[config.mk]
export PLATFORM = ihp-sg13g2
export DESIGN_NAME = result_reader
export DESIGN_NICKNAME = d
export VERILOG_FILES = /design/src/rtl/result_reader_pkg.sv /design/src/rtl/result_reader_word_serializer.sv /design/src/rtl/result_reader.sv
export SDC_FILE = /design/constraint.sdc
export NUM_CORES = 1
export LEC_CHECK = 0
export ABC_AREA = 1
export BUFFER_PORTS_ARGS = -buffer_cell sg13g2_buf_4
export CORE_MARGIN = 22
export CORE_UTILIZATION = 55
export CTS_CLUSTER_DIAMETER = 80
export CTS_CLUSTER_SIZE = 6
export DETAILED_ROUTE_END_ITERATION = 8
export GPL_ROUTABILITY_DRIVEN = 1
export PLACE_DENSITY = 0.81
export SYNTH_ARGS = -nofsm -noshare
export SYNTH_HDL_FRONTEND = slang
export SYNTH_SLANG_ARGS = --single-unit
[constraint.sdc]
create_clock -name clk -period 1.7 [get_ports clk]
set_input_delay 0.085 -clock clk [delete_from_list [all_inputs] [get_ports clk]]
set_output_delay 0.085 -clock clk [all_outputs]
set_load 0.03 [all_outputs]
[src/rtl/result_reader_pkg.sv]
// result_reader_pkg: shared types and sizing helpers for the result readback path.
//   state_e        - readback FSM state encoding (3 bits, 6 states)
//   bytes_per_word - bytes carried by one SRAM word
//   cnt_w          - width of a counter that must hold the value n
package result_reader_pkg;

    typedef enum logic [2:0] {
        S_IDLE,
        S_REQ,
        S_WAIT,
        S_SEND,
        S_NEXT,
        S_FIN
    } state_e;

    function automatic int bytes_per_word(input int data_w);
        return data_w / 8;
    endfunction

    function automatic int cnt_w(input int n);
        return (n < 1) ? 1 : $clog2(n + 1);
    endfunction

    // Sizing for the default configuration.
    localparam int DEF_DATA_W     = 32;
    localparam int DEF_NUM_WORDS  = 16;
    localparam int DEF_RY_TIMEOUT = 15;
    localparam int BYTES_PER_WORD = bytes_per_word(DEF_DATA_W);
    localparam int WCNT_W         = cnt_w(DEF_NUM_WORDS);
    localparam int TO_W           = cnt_w(DEF_RY_TIMEOUT);

endpackage

[src/rtl/result_reader_word_serializer.sv]
// result_reader_word_serializer: turns one SRAM word into a LSB-first byte stream.
//   clk, rst      - clock, synchronous active-low reset
//   load_i/word_i - capture a new word (starts a fresh byte sequence)
//   dout_o, dout_valid_o, dout_ready_i - valid/ready byte stream
//   last_o        - high in the cycle the final byte of the word transfers
module result_reader_word_serializer
    import result_reader_pkg::*;
#(
    parameter int DATA_W = 32
) (
    input  logic              clk,
    input  logic              rst,
    input  logic              load_i,
    input  logic [DATA_W-1:0] word_i,
    output logic [7:0]        dout_o,
    output logic              dout_valid_o,
    input  logic              dout_ready_i,
    output logic              last_o
);
    localparam int BPW  = bytes_per_word(DATA_W);
    localparam int BC_W = cnt_w(BPW - 1);

    logic [DATA_W-1:0] shift_q;
    logic [BC_W-1:0]   byte_cnt_q;
    logic              valid_q;
    logic              xfer;

    assign xfer         = valid_q & dout_ready_i;
    assign last_o       = xfer && (byte_cnt_q == BC_W'(BPW - 1));
    assign dout_o       = shift_q[7:0];
    assign dout_valid_o = valid_q;

    // Shift only on a transfer, so the byte on dout_o is held under backpressure.
    always_ff @(posedge clk) begin
        if (!rst) begin
            shift_q    <= '0;
            byte_cnt_q <= '0;
            valid_q    <= 1'b0;
        end else if (load_i) begin
            shift_q    <= word_i;
            byte_cnt_q <= '0;
            valid_q    <= 1'b1;
        end else if (xfer) begin
            shift_q <= shift_q >> 8;
            if (last_o) begin
                byte_cnt_q <= '0;
                valid_q    <= 1'b0;
            end else begin
                byte_cnt_q <= byte_cnt_q + 1'b1;
            end
        end
    end

endmodule

[src/rtl/result_reader.sv]
// result_reader: reads NUM_WORDS result words from SRAM starting at base_addr and
// streams them out as bytes (LSB first per word).
//   clk, rst              - clock, synchronous active-low reset
//   start, base_addr      - begin a readback (accepted only when idle)
//   cs_n, we_n, address   - SRAM control (registered; we_n is always high)
//   ry, read_data         - SRAM ready and read data
//   dout, dout_valid, dout_ready - output byte stream
//   busy, done, err       - status: busy window, end pulse, sticky ry timeout
module result_reader
    import result_reader_pkg::*;
#(
    parameter int ADDR_W     = 8,
    parameter int DATA_W     = 32,
    parameter int NUM_WORDS  = 16,
    parameter int RY_TIMEOUT = 15
) (
    input  logic              clk,
    input  logic              rst,
    input  logic              start,
    input  logic [ADDR_W-1:0] base_addr,
    output logic              cs_n,
    output logic              we_n,
    output logic [ADDR_W-1:0] address,
    input  logic              ry,
    input  logic [DATA_W-1:0] read_data,
    output logic [7:0]        dout,
    output logic              dout_valid,
    input  logic              dout_ready,
    output logic              busy,
    output logic              done,
    output logic              err
);
    localparam int WC_W = cnt_w(NUM_WORDS);
    localparam int TO_W = cnt_w(RY_TIMEOUT);

    state_e            state_q;
    logic [ADDR_W-1:0] addr_q;
    logic [WC_W-1:0]   word_cnt_q;
    logic [TO_W-1:0]   to_cnt_q;
    logic              cs_n_q, busy_q, done_q, err_q;
    logic              load, last;

    assign load    = (state_q == S_WAIT) && ry;
    assign cs_n    = cs_n_q;
    assign we_n    = 1'b1;
    assign address = addr_q;
    assign busy    = busy_q;
    assign done    = done_q;
    assign err     = err_q;

    result_reader_word_serializer #(.DATA_W(DATA_W)) u_ser (
        .clk          (clk),
        .rst          (rst),
        .load_i       (load),
        .word_i       (read_data),
        .dout_o       (dout),
        .dout_valid_o (dout_valid),
        .dout_ready_i (dout_ready),
        .last_o       (last)
    );

    // cs_n is set alongside each transition into/out of the SRAM access window
    // so it is low exactly for the REQ and WAIT cycles.
    always_ff @(posedge clk) begin
        if (!rst) begin
            state_q    <= S_IDLE;
            addr_q     <= '0;
            word_cnt_q <= '0;
            to_cnt_q   <= '0;
            cs_n_q     <= 1'b1;
            busy_q     <= 1'b0;
            done_q     <= 1'b0;
            err_q      <= 1'b0;
        end else begin
            done_q <= 1'b0;
            case (state_q)
                S_IDLE: if (start) begin
                    addr_q     <= base_addr;
                    word_cnt_q <= '0;
                    err_q      <= 1'b0;
                    busy_q     <= 1'b1;
                    cs_n_q     <= 1'b0;
                    state_q    <= S_REQ;
                end
                S_REQ: begin
                    to_cnt_q <= '0;
                    state_q  <= S_WAIT;
                end
                S_WAIT: begin
                    if (ry) begin
                        cs_n_q  <= 1'b1;
                        state_q <= S_SEND;
                    end else if (to_cnt_q == TO_W'(RY_TIMEOUT - 1)) begin
                        // Abandon the whole readback; nothing of this word is sent.
                        err_q   <= 1'b1;
                        cs_n_q  <= 1'b1;
                        done_q  <= 1'b1;
                        state_q <= S_FIN;
                    end else begin
                        to_cnt_q <= to_cnt_q + 1'b1;
                    end
                end
                S_SEND: if (last) state_q <= S_NEXT;
                S_NEXT: begin
                    word_cnt_q <= word_cnt_q + 1'b1;
                    addr_q     <= addr_q + 1'b1;
                    if (word_cnt_q == WC_W'(NUM_WORDS - 1)) begin
                        done_q  <= 1'b1;
                        state_q <= S_FIN;
                    end else begin
                        cs_n_q  <= 1'b0;
                        state_q <= S_REQ;
                    end
                end
                S_FIN: begin
                    busy_q  <= 1'b0;
                    state_q <= S_IDLE;
                end
                default: state_q <= S_IDLE;
            endcase
        end
    end

endmodule
==> results of run 1 <==
## report_power, final
part / total (uW) / switching [uW] / internal, uW
combinational: 834 / 470 / 364
clock: 1110 / 396 / 716
sequential: 2200 / 85.3 / 2120
## layout by cell type (no fill, tap or decap)
master	synthesis	final
nor3_1	18	18
and2_1	2	2
buf_1	22	30
nor4_1	2	2
and3_1	1	1
tiehi	1	60
buf_8	1	16
nor2_1	43	43
nand3_1	12	12
nand2b_1	6	6
dfrbpq_2	0	1
dfrbpq_1	59	58
buf_4	2	66
inv_2	3	3
inv_1	36	41
nand3b_1	1	1
a221oi_1	11	11
nor2b_1	19	19
nand2_2	2	2
nor2_2	2	2
buf_2	4	1
nand2_1	52	52
dlygate4sd3_1	0	39
o21ai_1	40	40
a21oi_1	33	33
nand4_1	2	2
a22oi_1	8	8
## path summary, 6_finish.rpt
check | from | end | slack (ns) | cells past startpoint
max | state_q[2] | u_ser.shift_q[23] | 0.13 | 9
min | read_data[18] | u_ser.shift_q[18] | 0.02 | 3
max reg2reg | state_q[2] | u_ser.shift_q[23] | 0.13 | 9
min reg2reg | word_cnt_q[1] | word_cnt_q[1] | 0.29 | 2
## flip-flops by register name, summed over array words and instances, names as in the netlist
| name | flops |
|---|---|
| u_ser.dout_valid_o | 1 |
| word_cnt_q | 5 |
| u_ser.byte_cnt_q | 2 |
| address | 8 |
| u_ser.shift_q | 32 |
| busy | 1 |
| done | 1 |
| to_cnt_q | 4 |
| err | 1 |
| cs_n | 1 |
| state_q | 3 |
## cells by family (layout without fill, tap and decap cells)
kind of cell    after synthesis  after routing  synth area share, %
simple gates                162            162                 23.6
compound gates               92             92                 16.3
buf+inv                      68            196                 8.34
flops                        59             59                 51.7
other cells                   1             60                0.130
## cell type report
class / count / share of cell area, %
Inverter: 39 / 2.72
Clock buffer: 17 / 4.90
Sequential cell: 59 / 36.2
Tie cell: 60 / 5.44
Clock inverter: 5 / 0.340
Timing Repair Buffer: 135 / 22.6
Multi-Input combinational cell: 254 / 27.9
## per-layer routing
| layer | wire, um | part of all wire (%) |
|---|---|---|
| Metal2 | 6690 | 54 |
| Metal3 | 5280 | 43 |
| Metal4 | 438 | 3.5 |
| Metal5 | 0 | 0 |
## stage by stage
stage / setup WS (ns) / hold slack, ns / cell area, sq um / power [uW]
detailed placement: 0.381 / 0.263 / 6900 / 2960
global route: 0.0299 / 0.0127 / 8000 / 4310
finish: 0.132 / 0.0213 / 8000 / 4150
global placement: 0.460 / 0.262 / 6900 / 2930
floorplan: 0.705 / 0.195 / 6020 / 2690
CTS: 0.0519 / 0.00616 / 7960 / 4140
## tightest hold or removal path, delay by kind of cell
kind	cells	cell delay, ns
buffers and inverters	1	0.06
AOI/OAI and AO/OA	2	0.17
## what timing repair did
item                                    CTS  global route
setup buffers                             0             5
resized for setup                         0             2
hold buffers                             39             0
endpoints found under the setup margin    0             2
endpoints found under the hold margin    36             0
==> reports/metrics.yaml, run 1 <==
status: "complete, but fails checks"
violations: "max-fanout violations"
globalplace.congestion: 0.536
syn_inst: 382
dpl.hpwl_um: 9010
final_max_slew_viol_count: 0
synth_area_leaders: "dfrbpq_1, nand2_1, o21ai_1"
io_pins: 67
arrival_ns: 1.78
timing.max_cap.violations: 0
tightestPinTransition_ns: 0.275
seq_area_sq_um: 2890
finalCriticalPeriod_ns: 1.57
drt_wl_total_um: 12400
power_density_nw_per_um2: 519
routed-via-count: 3063
ys_types: 25
fin_setup_tns_ns: 0
cts-root-buf: "buf_4"
worstPathCellList: "nor2_2 -> nand2_2 -> nor2_2 -> inv_2 -> buf_2 -> buf_1 -> nor2_1 -> nor3_1 -> dlygate4sd3_1"
synth_ff_type: "dfrbpq_1"
yosys.area.top_type_share_pct: 51.7
crit_top_cell: "nor2_2"
critPathLaunchType: "flip-flop"
grt_max_degree: 17
die_w_um: 145
post-route-period-util_pct: 92.3
drv_fanout: 1
area_growth_pct: 43.1
use_metal3_pct: 12.5
clk_pin_slew_ns: 0.03
cp-end-kind: "flip-flop"
cpPeakStageDelay_ns: 0.39
insertion_delay_ns: 0.33
vdd_drop_max_mv: 18.6
vias_per_cell: 5.38
critPathKind: "flip-flop to flip-flop"
synth-seq-cells: 59
critPathTopFamily: "buffers and inverters"
htreeDepth: 4
clk_path_buf_depth: 2
io_buffers: 65
finalClockSkew_ns: 0.00509
max_freq_ghz: 0.638
yosysMostFrequentCell: "dfrbpq_1"
initial_utilization_pct: 56.7
die_area_sq_um: 21000
fin_nets: 611
finalSetupViolations: 0
syn_area_per_cell_sq_um: 14.6
holdCritPathClass: "input port to flip-flop"
use_metal2_pct: 21.8
cp.required_ns: 1.91
grt_overflow: 0
grt_pass1_vias: 3089
multi_input_area_sq_um: 2230
numPlacedInstances: 503
drive_above_1_share_pct: 16.0
initialDrtViolationCount: 166
yosysSeqAreaShare_pct: 51.7
yosysWarnings: 1
antenna_cells: 0
critPathBufInv: 4
grt_usage_pct: 8.33
grt_setup_unrepaired: "false"
final_util_pct: 81.1
fillCellCount: 396
syn-cell-area_sq_um: 5590
grt-busiest-layer: "Metal2"
ant_nets: 0
synth_commonest_cells: "dfrbpq_1, nand2_1, nor2_1"
worstPathMaxFanout: 8
antenna_found_initial: 0
metal4_usage_pct: 0.109
leakagePower_uw: 0.178
yosysTopAreaCell: "dfrbpq_1"
grt_pass1_wl_um: 19700
hold_viol: 0
slowest_stage: "dlygate4sd3_1"
clock_sinks: 59
nWellTaps: 0
first_pass_iters: 4
cts_made_buffers: 17
core_sq_um: 9860
slew_headroom_pct: 89.0
routedWlPerCell_um: 21.8
rows: 26
fp.dieH_um: 145
drc: 0
final_cells: 569
cts_tree: "built"
Power figures use the tool's default switching activity.
==> inputs of run 2 (changes only) <==
RECOVER_POWER = 25   (was not set)
==> reports/metrics.yaml, run 2 (synthesis gave the netlist of run 1 again) <==
first_pass_iters: 4
initial_utilization_pct: 56.7
holdCritPathClass: "input port to flip-flop"
nWellTaps: 0
grt_overflow: 0
min_to: "u_ser.shift_q[18]"
cts-root-buf: "buf_4"
initialDrtViolationCount: 193
cp.required_ns: 1.91
max_freq_ghz: 0.639
post-route-period-util_pct: 92.1
grt_usage_pct: 8.33
clk_path_buf_depth: 2
reg2reg_depth: 9
metal4RoutedLength_um: 357
final_max_slew_viol_count: 0
globalplace.congestion: 0.536
die_area_sq_um: 21000
critPathLaunchType: "flip-flop"
grt_setup_unrepaired: "false"
drv_fanout: 1
routedWlPerCell_um: 21.9
ant_nets: 0
routed-via-count: 3064
io_buffers: 65
final_cells: 569
antenna_cells: 0
final_cell_mix: "tiehi, dfrbpq_1, nand2_1"
grt_pass1_vias: 3089
finalSetupViolations: 0
finalCriticalPeriod_ns: 1.57
core_sq_um: 9860
htreeDepth: 4
r2r-end: "u_ser.shift_q[23]"
hold_viol: 0
cp-end-kind: "flip-flop"
vdd_drop_max_mv: 19.5
worstPathMaxFanout: 8
io_pins: 67
grt_pass1_wl_um: 19700
fin_nets: 611
grt_max_degree: 17
wl_metal3_um: 5280
drt_wl_total_um: 12400
whs_path_depth: 3
top_register: "u_ser.shift_q"
critPathKind: "flip-flop to flip-flop"
status: "complete, but fails checks"
layout_commonest_cell: "tiehi"
fin_setup_tns_ns: 0
leakagePower_uw: 0.181
dpl.hpwl_um: 9010
slew_headroom_pct: 89.1
wl_metal2_um: 6800
finalClockSkew_ns: 0.00503
timing.max_cap.violations: 0
numPlacedInstances: 503
fp.dieH_um: 145
clock_sinks: 59
cts_tree: "built"
area_growth_pct: 40.5
antenna_found_initial: 0
violations: "max-fanout violations"
min_from: "read_data[18]"
vias_per_cell: 5.38
drc: 0
power_density_nw_per_um2: 522
arrival_ns: 1.78
die_w_um: 145
tightestPinTransition_ns: 0.274
clk_pin_slew_ns: 0.03
drive_above_1_share_pct: 12.5
largest_reg_flops: 32
cts_made_buffers: 17
reg2reg_slack_ns: 0.13
rows: 26
crit-reg2reg-launch: "state_q[2]"
insertion_delay_ns: 0.33
==> run 2: cell count changes in the layout (fill, tap and decap cells not counted) <==
cell,previous run,this run
buf_1,30,50
buf_4,66,46
==> run 2: per-stage QoR <==
stage | instance area [sq um] | util [%] | setup WS [ns] | total power (uW) | hold WS [ns]
3_5_place_dp | 6900 | 70.0 | 0.381 | 2960 | 0.263
2_1_floorplan | 6020 | - | 0.705 | 2690 | 0.195
4_1_cts | 7960 | 80.7 | 0.0519 | 4140 | 0.00616
3_3_place_gp | 6900 | 70.0 | 0.460 | 2930 | 0.262
5_1_grt | 7850 | 79.7 | 0.0299 | 4260 | 0.0127
6_report | 7850 | 79.7 | 0.134 | 4100 | 0.0217
==> run 2: per-layer routing <==
metal   GRT usage (%)  share of wire, %  vias to the layer above
Metal5              0                 0                        -
Metal4          0.109               2.9                        0
Metal3           12.5                42                       71
Metal2           21.8                55                     1379
Metal1              -                 -                     1614
==> run 2: worst max-delay path by stage <==
stage	start	endpoint	slack, ns
floorplan	state_q[2]	to_cnt_q[3]	0.70
global placement	state_q[2]	u_ser.shift_q[29]	0.46
detailed placement	state_q[2]	u_ser.shift_q[7]	0.38
CTS	state_q[2]	u_ser.shift_q[23]	0.05
global route	state_q[2]	u_ser.shift_q[23]	0.03
finish	state_q[2]	u_ser.shift_q[23]	0.13
==> run 2: timing repair <==
action	4_1_cts	5_1_grt
endpoints found under the hold margin	36	0
resized for setup	0	2
setup buffers	0	5
hold buffers	39	0
setup endpoints to repair	0	2
==> run 2: where the power goes <==
part | total (uW) | internal [uW] | switching, uW
Sequential | 2200 | 2120 | 80.3
Clock | 1110 | 716 | 396
Combinational | 787 | 316 | 471
==> run 2: layout make-up <==
| cell class | instances | area [sq um] |
|---|---|---|
| multi-input combinational | 254 | 2230 |
| tie | 60 | 435 |
| sequential | 59 | 2890 |
| inverter | 39 | 218 |
| fill | 416 | 2000 |
| clock inverter | 5 | 27.2 |
| clock buffer | 17 | 392 |
| timing repair buffer | 135 | 1660 |
==> run 2: critical path, stage by stage (launching register included) <==
cell	delay, ns
dfrbpq_2	0.22
nor2_2	0.12
nand2_2	0.13
nor2_2	0.13
inv_2	0.09
buf_2	0.13
buf_1	0.11
nor2_1	0.07
nor3_1	0.05
dlygate4sd3_1	0.39
==> inputs of run 3 (changes only) <==
BUFFER_PORTS_ARGS = not set   (was -buffer_cell sg13g2_buf_4)
DONT_BUFFER_PORTS = 1   (was not set)
PLACE_DENSITY = 0.73   (was 0.81)
==> reports/metrics.yaml, run 3 (synthesis gave the netlist of run 1 again) <==
status: "complete, but fails checks"
fin_setup_tns_ns: 0
rows: 26
fp.dieH_um: 145
final_cells: 501
finalClockSkew_ns: 0.00613
finalSetupViolations: 0
die_w_um: 145
routed-via-count: 2762
min_from: "ry"
cts_setup_buffers: 0
htreeDepth: 4
multi_input_area_sq_um: 2230
cp.required_ns: 1.91
critPathLaunch: "state_q[2]"
dpl.hpwl_um: 8070
core_sq_um: 9860
top_register: "u_ser.shift_q"
grt_usage_pct: 7.69
power_density_nw_per_um2: 563
largest_reg_flops: 32
leakagePower_uw: 0.220
initialDrtViolationCount: 150
routedWlPerCell_um: 22.6
ant_nets: 0
drc: 0
worst_slack_ns: 0.371
violations: "max-fanout violations"
slowest_stage: "dfrbpq_1"
total_power_uw: 3970
grt_max_degree: 18
tightestPinTransition_ns: 0.210
nWellTaps: 0
final_max_slew_viol_count: 0
post-route-period-util_pct: 78.2
critPathLaunchType: "flip-flop"
grt_pass1_vias: 2866
grt_overflow: 0
hold_viol: 0
crit-reg2reg-launch: "state_q[2]"
clk_pin_slew_ns: 0.03
vdd_drop_max_mv: 5.16
clock_sinks: 59
initial_utilization_pct: 56.7
worstPathMaxFanout: 8
critPathKind: "flip-flop to flip-flop"
final_cell_mix: "tiehi, dfrbpq_1, nand2_1"
antenna_found_initial: 0
io_buffers: 0
io_pins: 67
fin_nets: 543
cts-root-buf: "buf_4"
holdCritPathClass: "input port to flip-flop"
arrival_ns: 1.54
drv_fanout: 1
grt_pass1_wl_um: 18100
cts_made_buffers: 17
insertion_delay_ns: 0.33
slew_headroom_pct: 91.6
die_area_sq_um: 21000
globalplace.congestion: 0.542
worstPathCellList: "nor2_2 -> nand2_2 -> nor2_2 -> inv_2 -> buf_1 -> buf_1 -> nor2_1 -> nor3_1"
cts_tree: "built"
finalCriticalPeriod_ns: 1.33
fillCellCount: 461
drive_above_1_share_pct: 4.79
drt_wl_total_um: 11300
timing.max_cap.violations: 0
numPlacedInstances: 435
clk_path_buf_depth: 2
antenna_cells: 0
pre_cts_ws_ns: 0.394
cpPeakStageDelay_ns: 0.25
max_freq_ghz: 0.753
area_growth_pct: 26.1
grt_setup_unrepaired: "false"
vias_per_cell: 5.51
layout_commonest_cell: "tiehi"
cp-end-kind: "flip-flop"
seq_area_sq_um: 2890
first_pass_iters: 4
run 3: changes by cell type in the layout (fill, tap and decap cells not counted):
cell and delta:
buf_4 -45, buf_1 -24, dlygate4sd3_1 +2, buf_2 -1, dfrbpq_1 +1, dfrbpq_2 -1
run 3: stage by stage:
stage,hold WS (ns),util [%],instance area [sq um]
floorplan,0.195,-,6020
global placement,0.190,60.2,5940
detailed placement,0.191,60.2,5940
CTS,0.00562,71.3,7030
global route,0.0163,71.5,7050
finish,0.0157,71.5,7050
run 3: area by class of cell:
cell class / count / share of cell area (%)
inverters: 39 / 3.09
repair buffers: 67 / 12.2
clock buffers: 17 / 5.56
flip-flops and latches: 59 / 41.0
multi-input cells: 254 / 31.6
tie cells: 60 / 6.18
clock inverters: 5 / 0.386
run 3: final timing paths:
| check | to | slack [ns] | cells past startpoint |
|---|---|---|---|
| max | u_ser.shift_q[4] | 0.37 | 8 |
| min | u_ser.byte_cnt_q[0] | 0.02 | 3 |
| max reg2reg | u_ser.shift_q[4] | 0.37 | 8 |
| min reg2reg | word_cnt_q[1] | 0.29 | 2 |
run 3: power breakdown:
| group | switching (uW) | total (uW) | internal, uW |
|---|---|---|---|
| combinational | 346 | 577 | 231 |
| sequential | 166 | 2280 | 2120 |
| clock | 394 | 1110 | 716 |
run 3: critical path: cells and delay by family, from the launching register on:
kind	cells	cell delay, ns
DFF	1	0.25
buffers and inverters	3	0.39
and+or+nand+nor	5	0.56
run 3: timing repair:
item	4_1_cts	5_1_grt
endpoints found under the hold margin	53	0
hold buffers	41	0
gates resized for setup	0	0
setup endpoints to repair	0	0
run 3: layer usage:
layer,routed length [um],vias up,global-route usage (%),share of wire (%)
Metal5,0,-,0,0
Metal4,372,0,0.394,3.3
Metal1,-,1483,-,-
Metal3,4940,63,12.3,44
Metal2,6030,1216,18.9,53
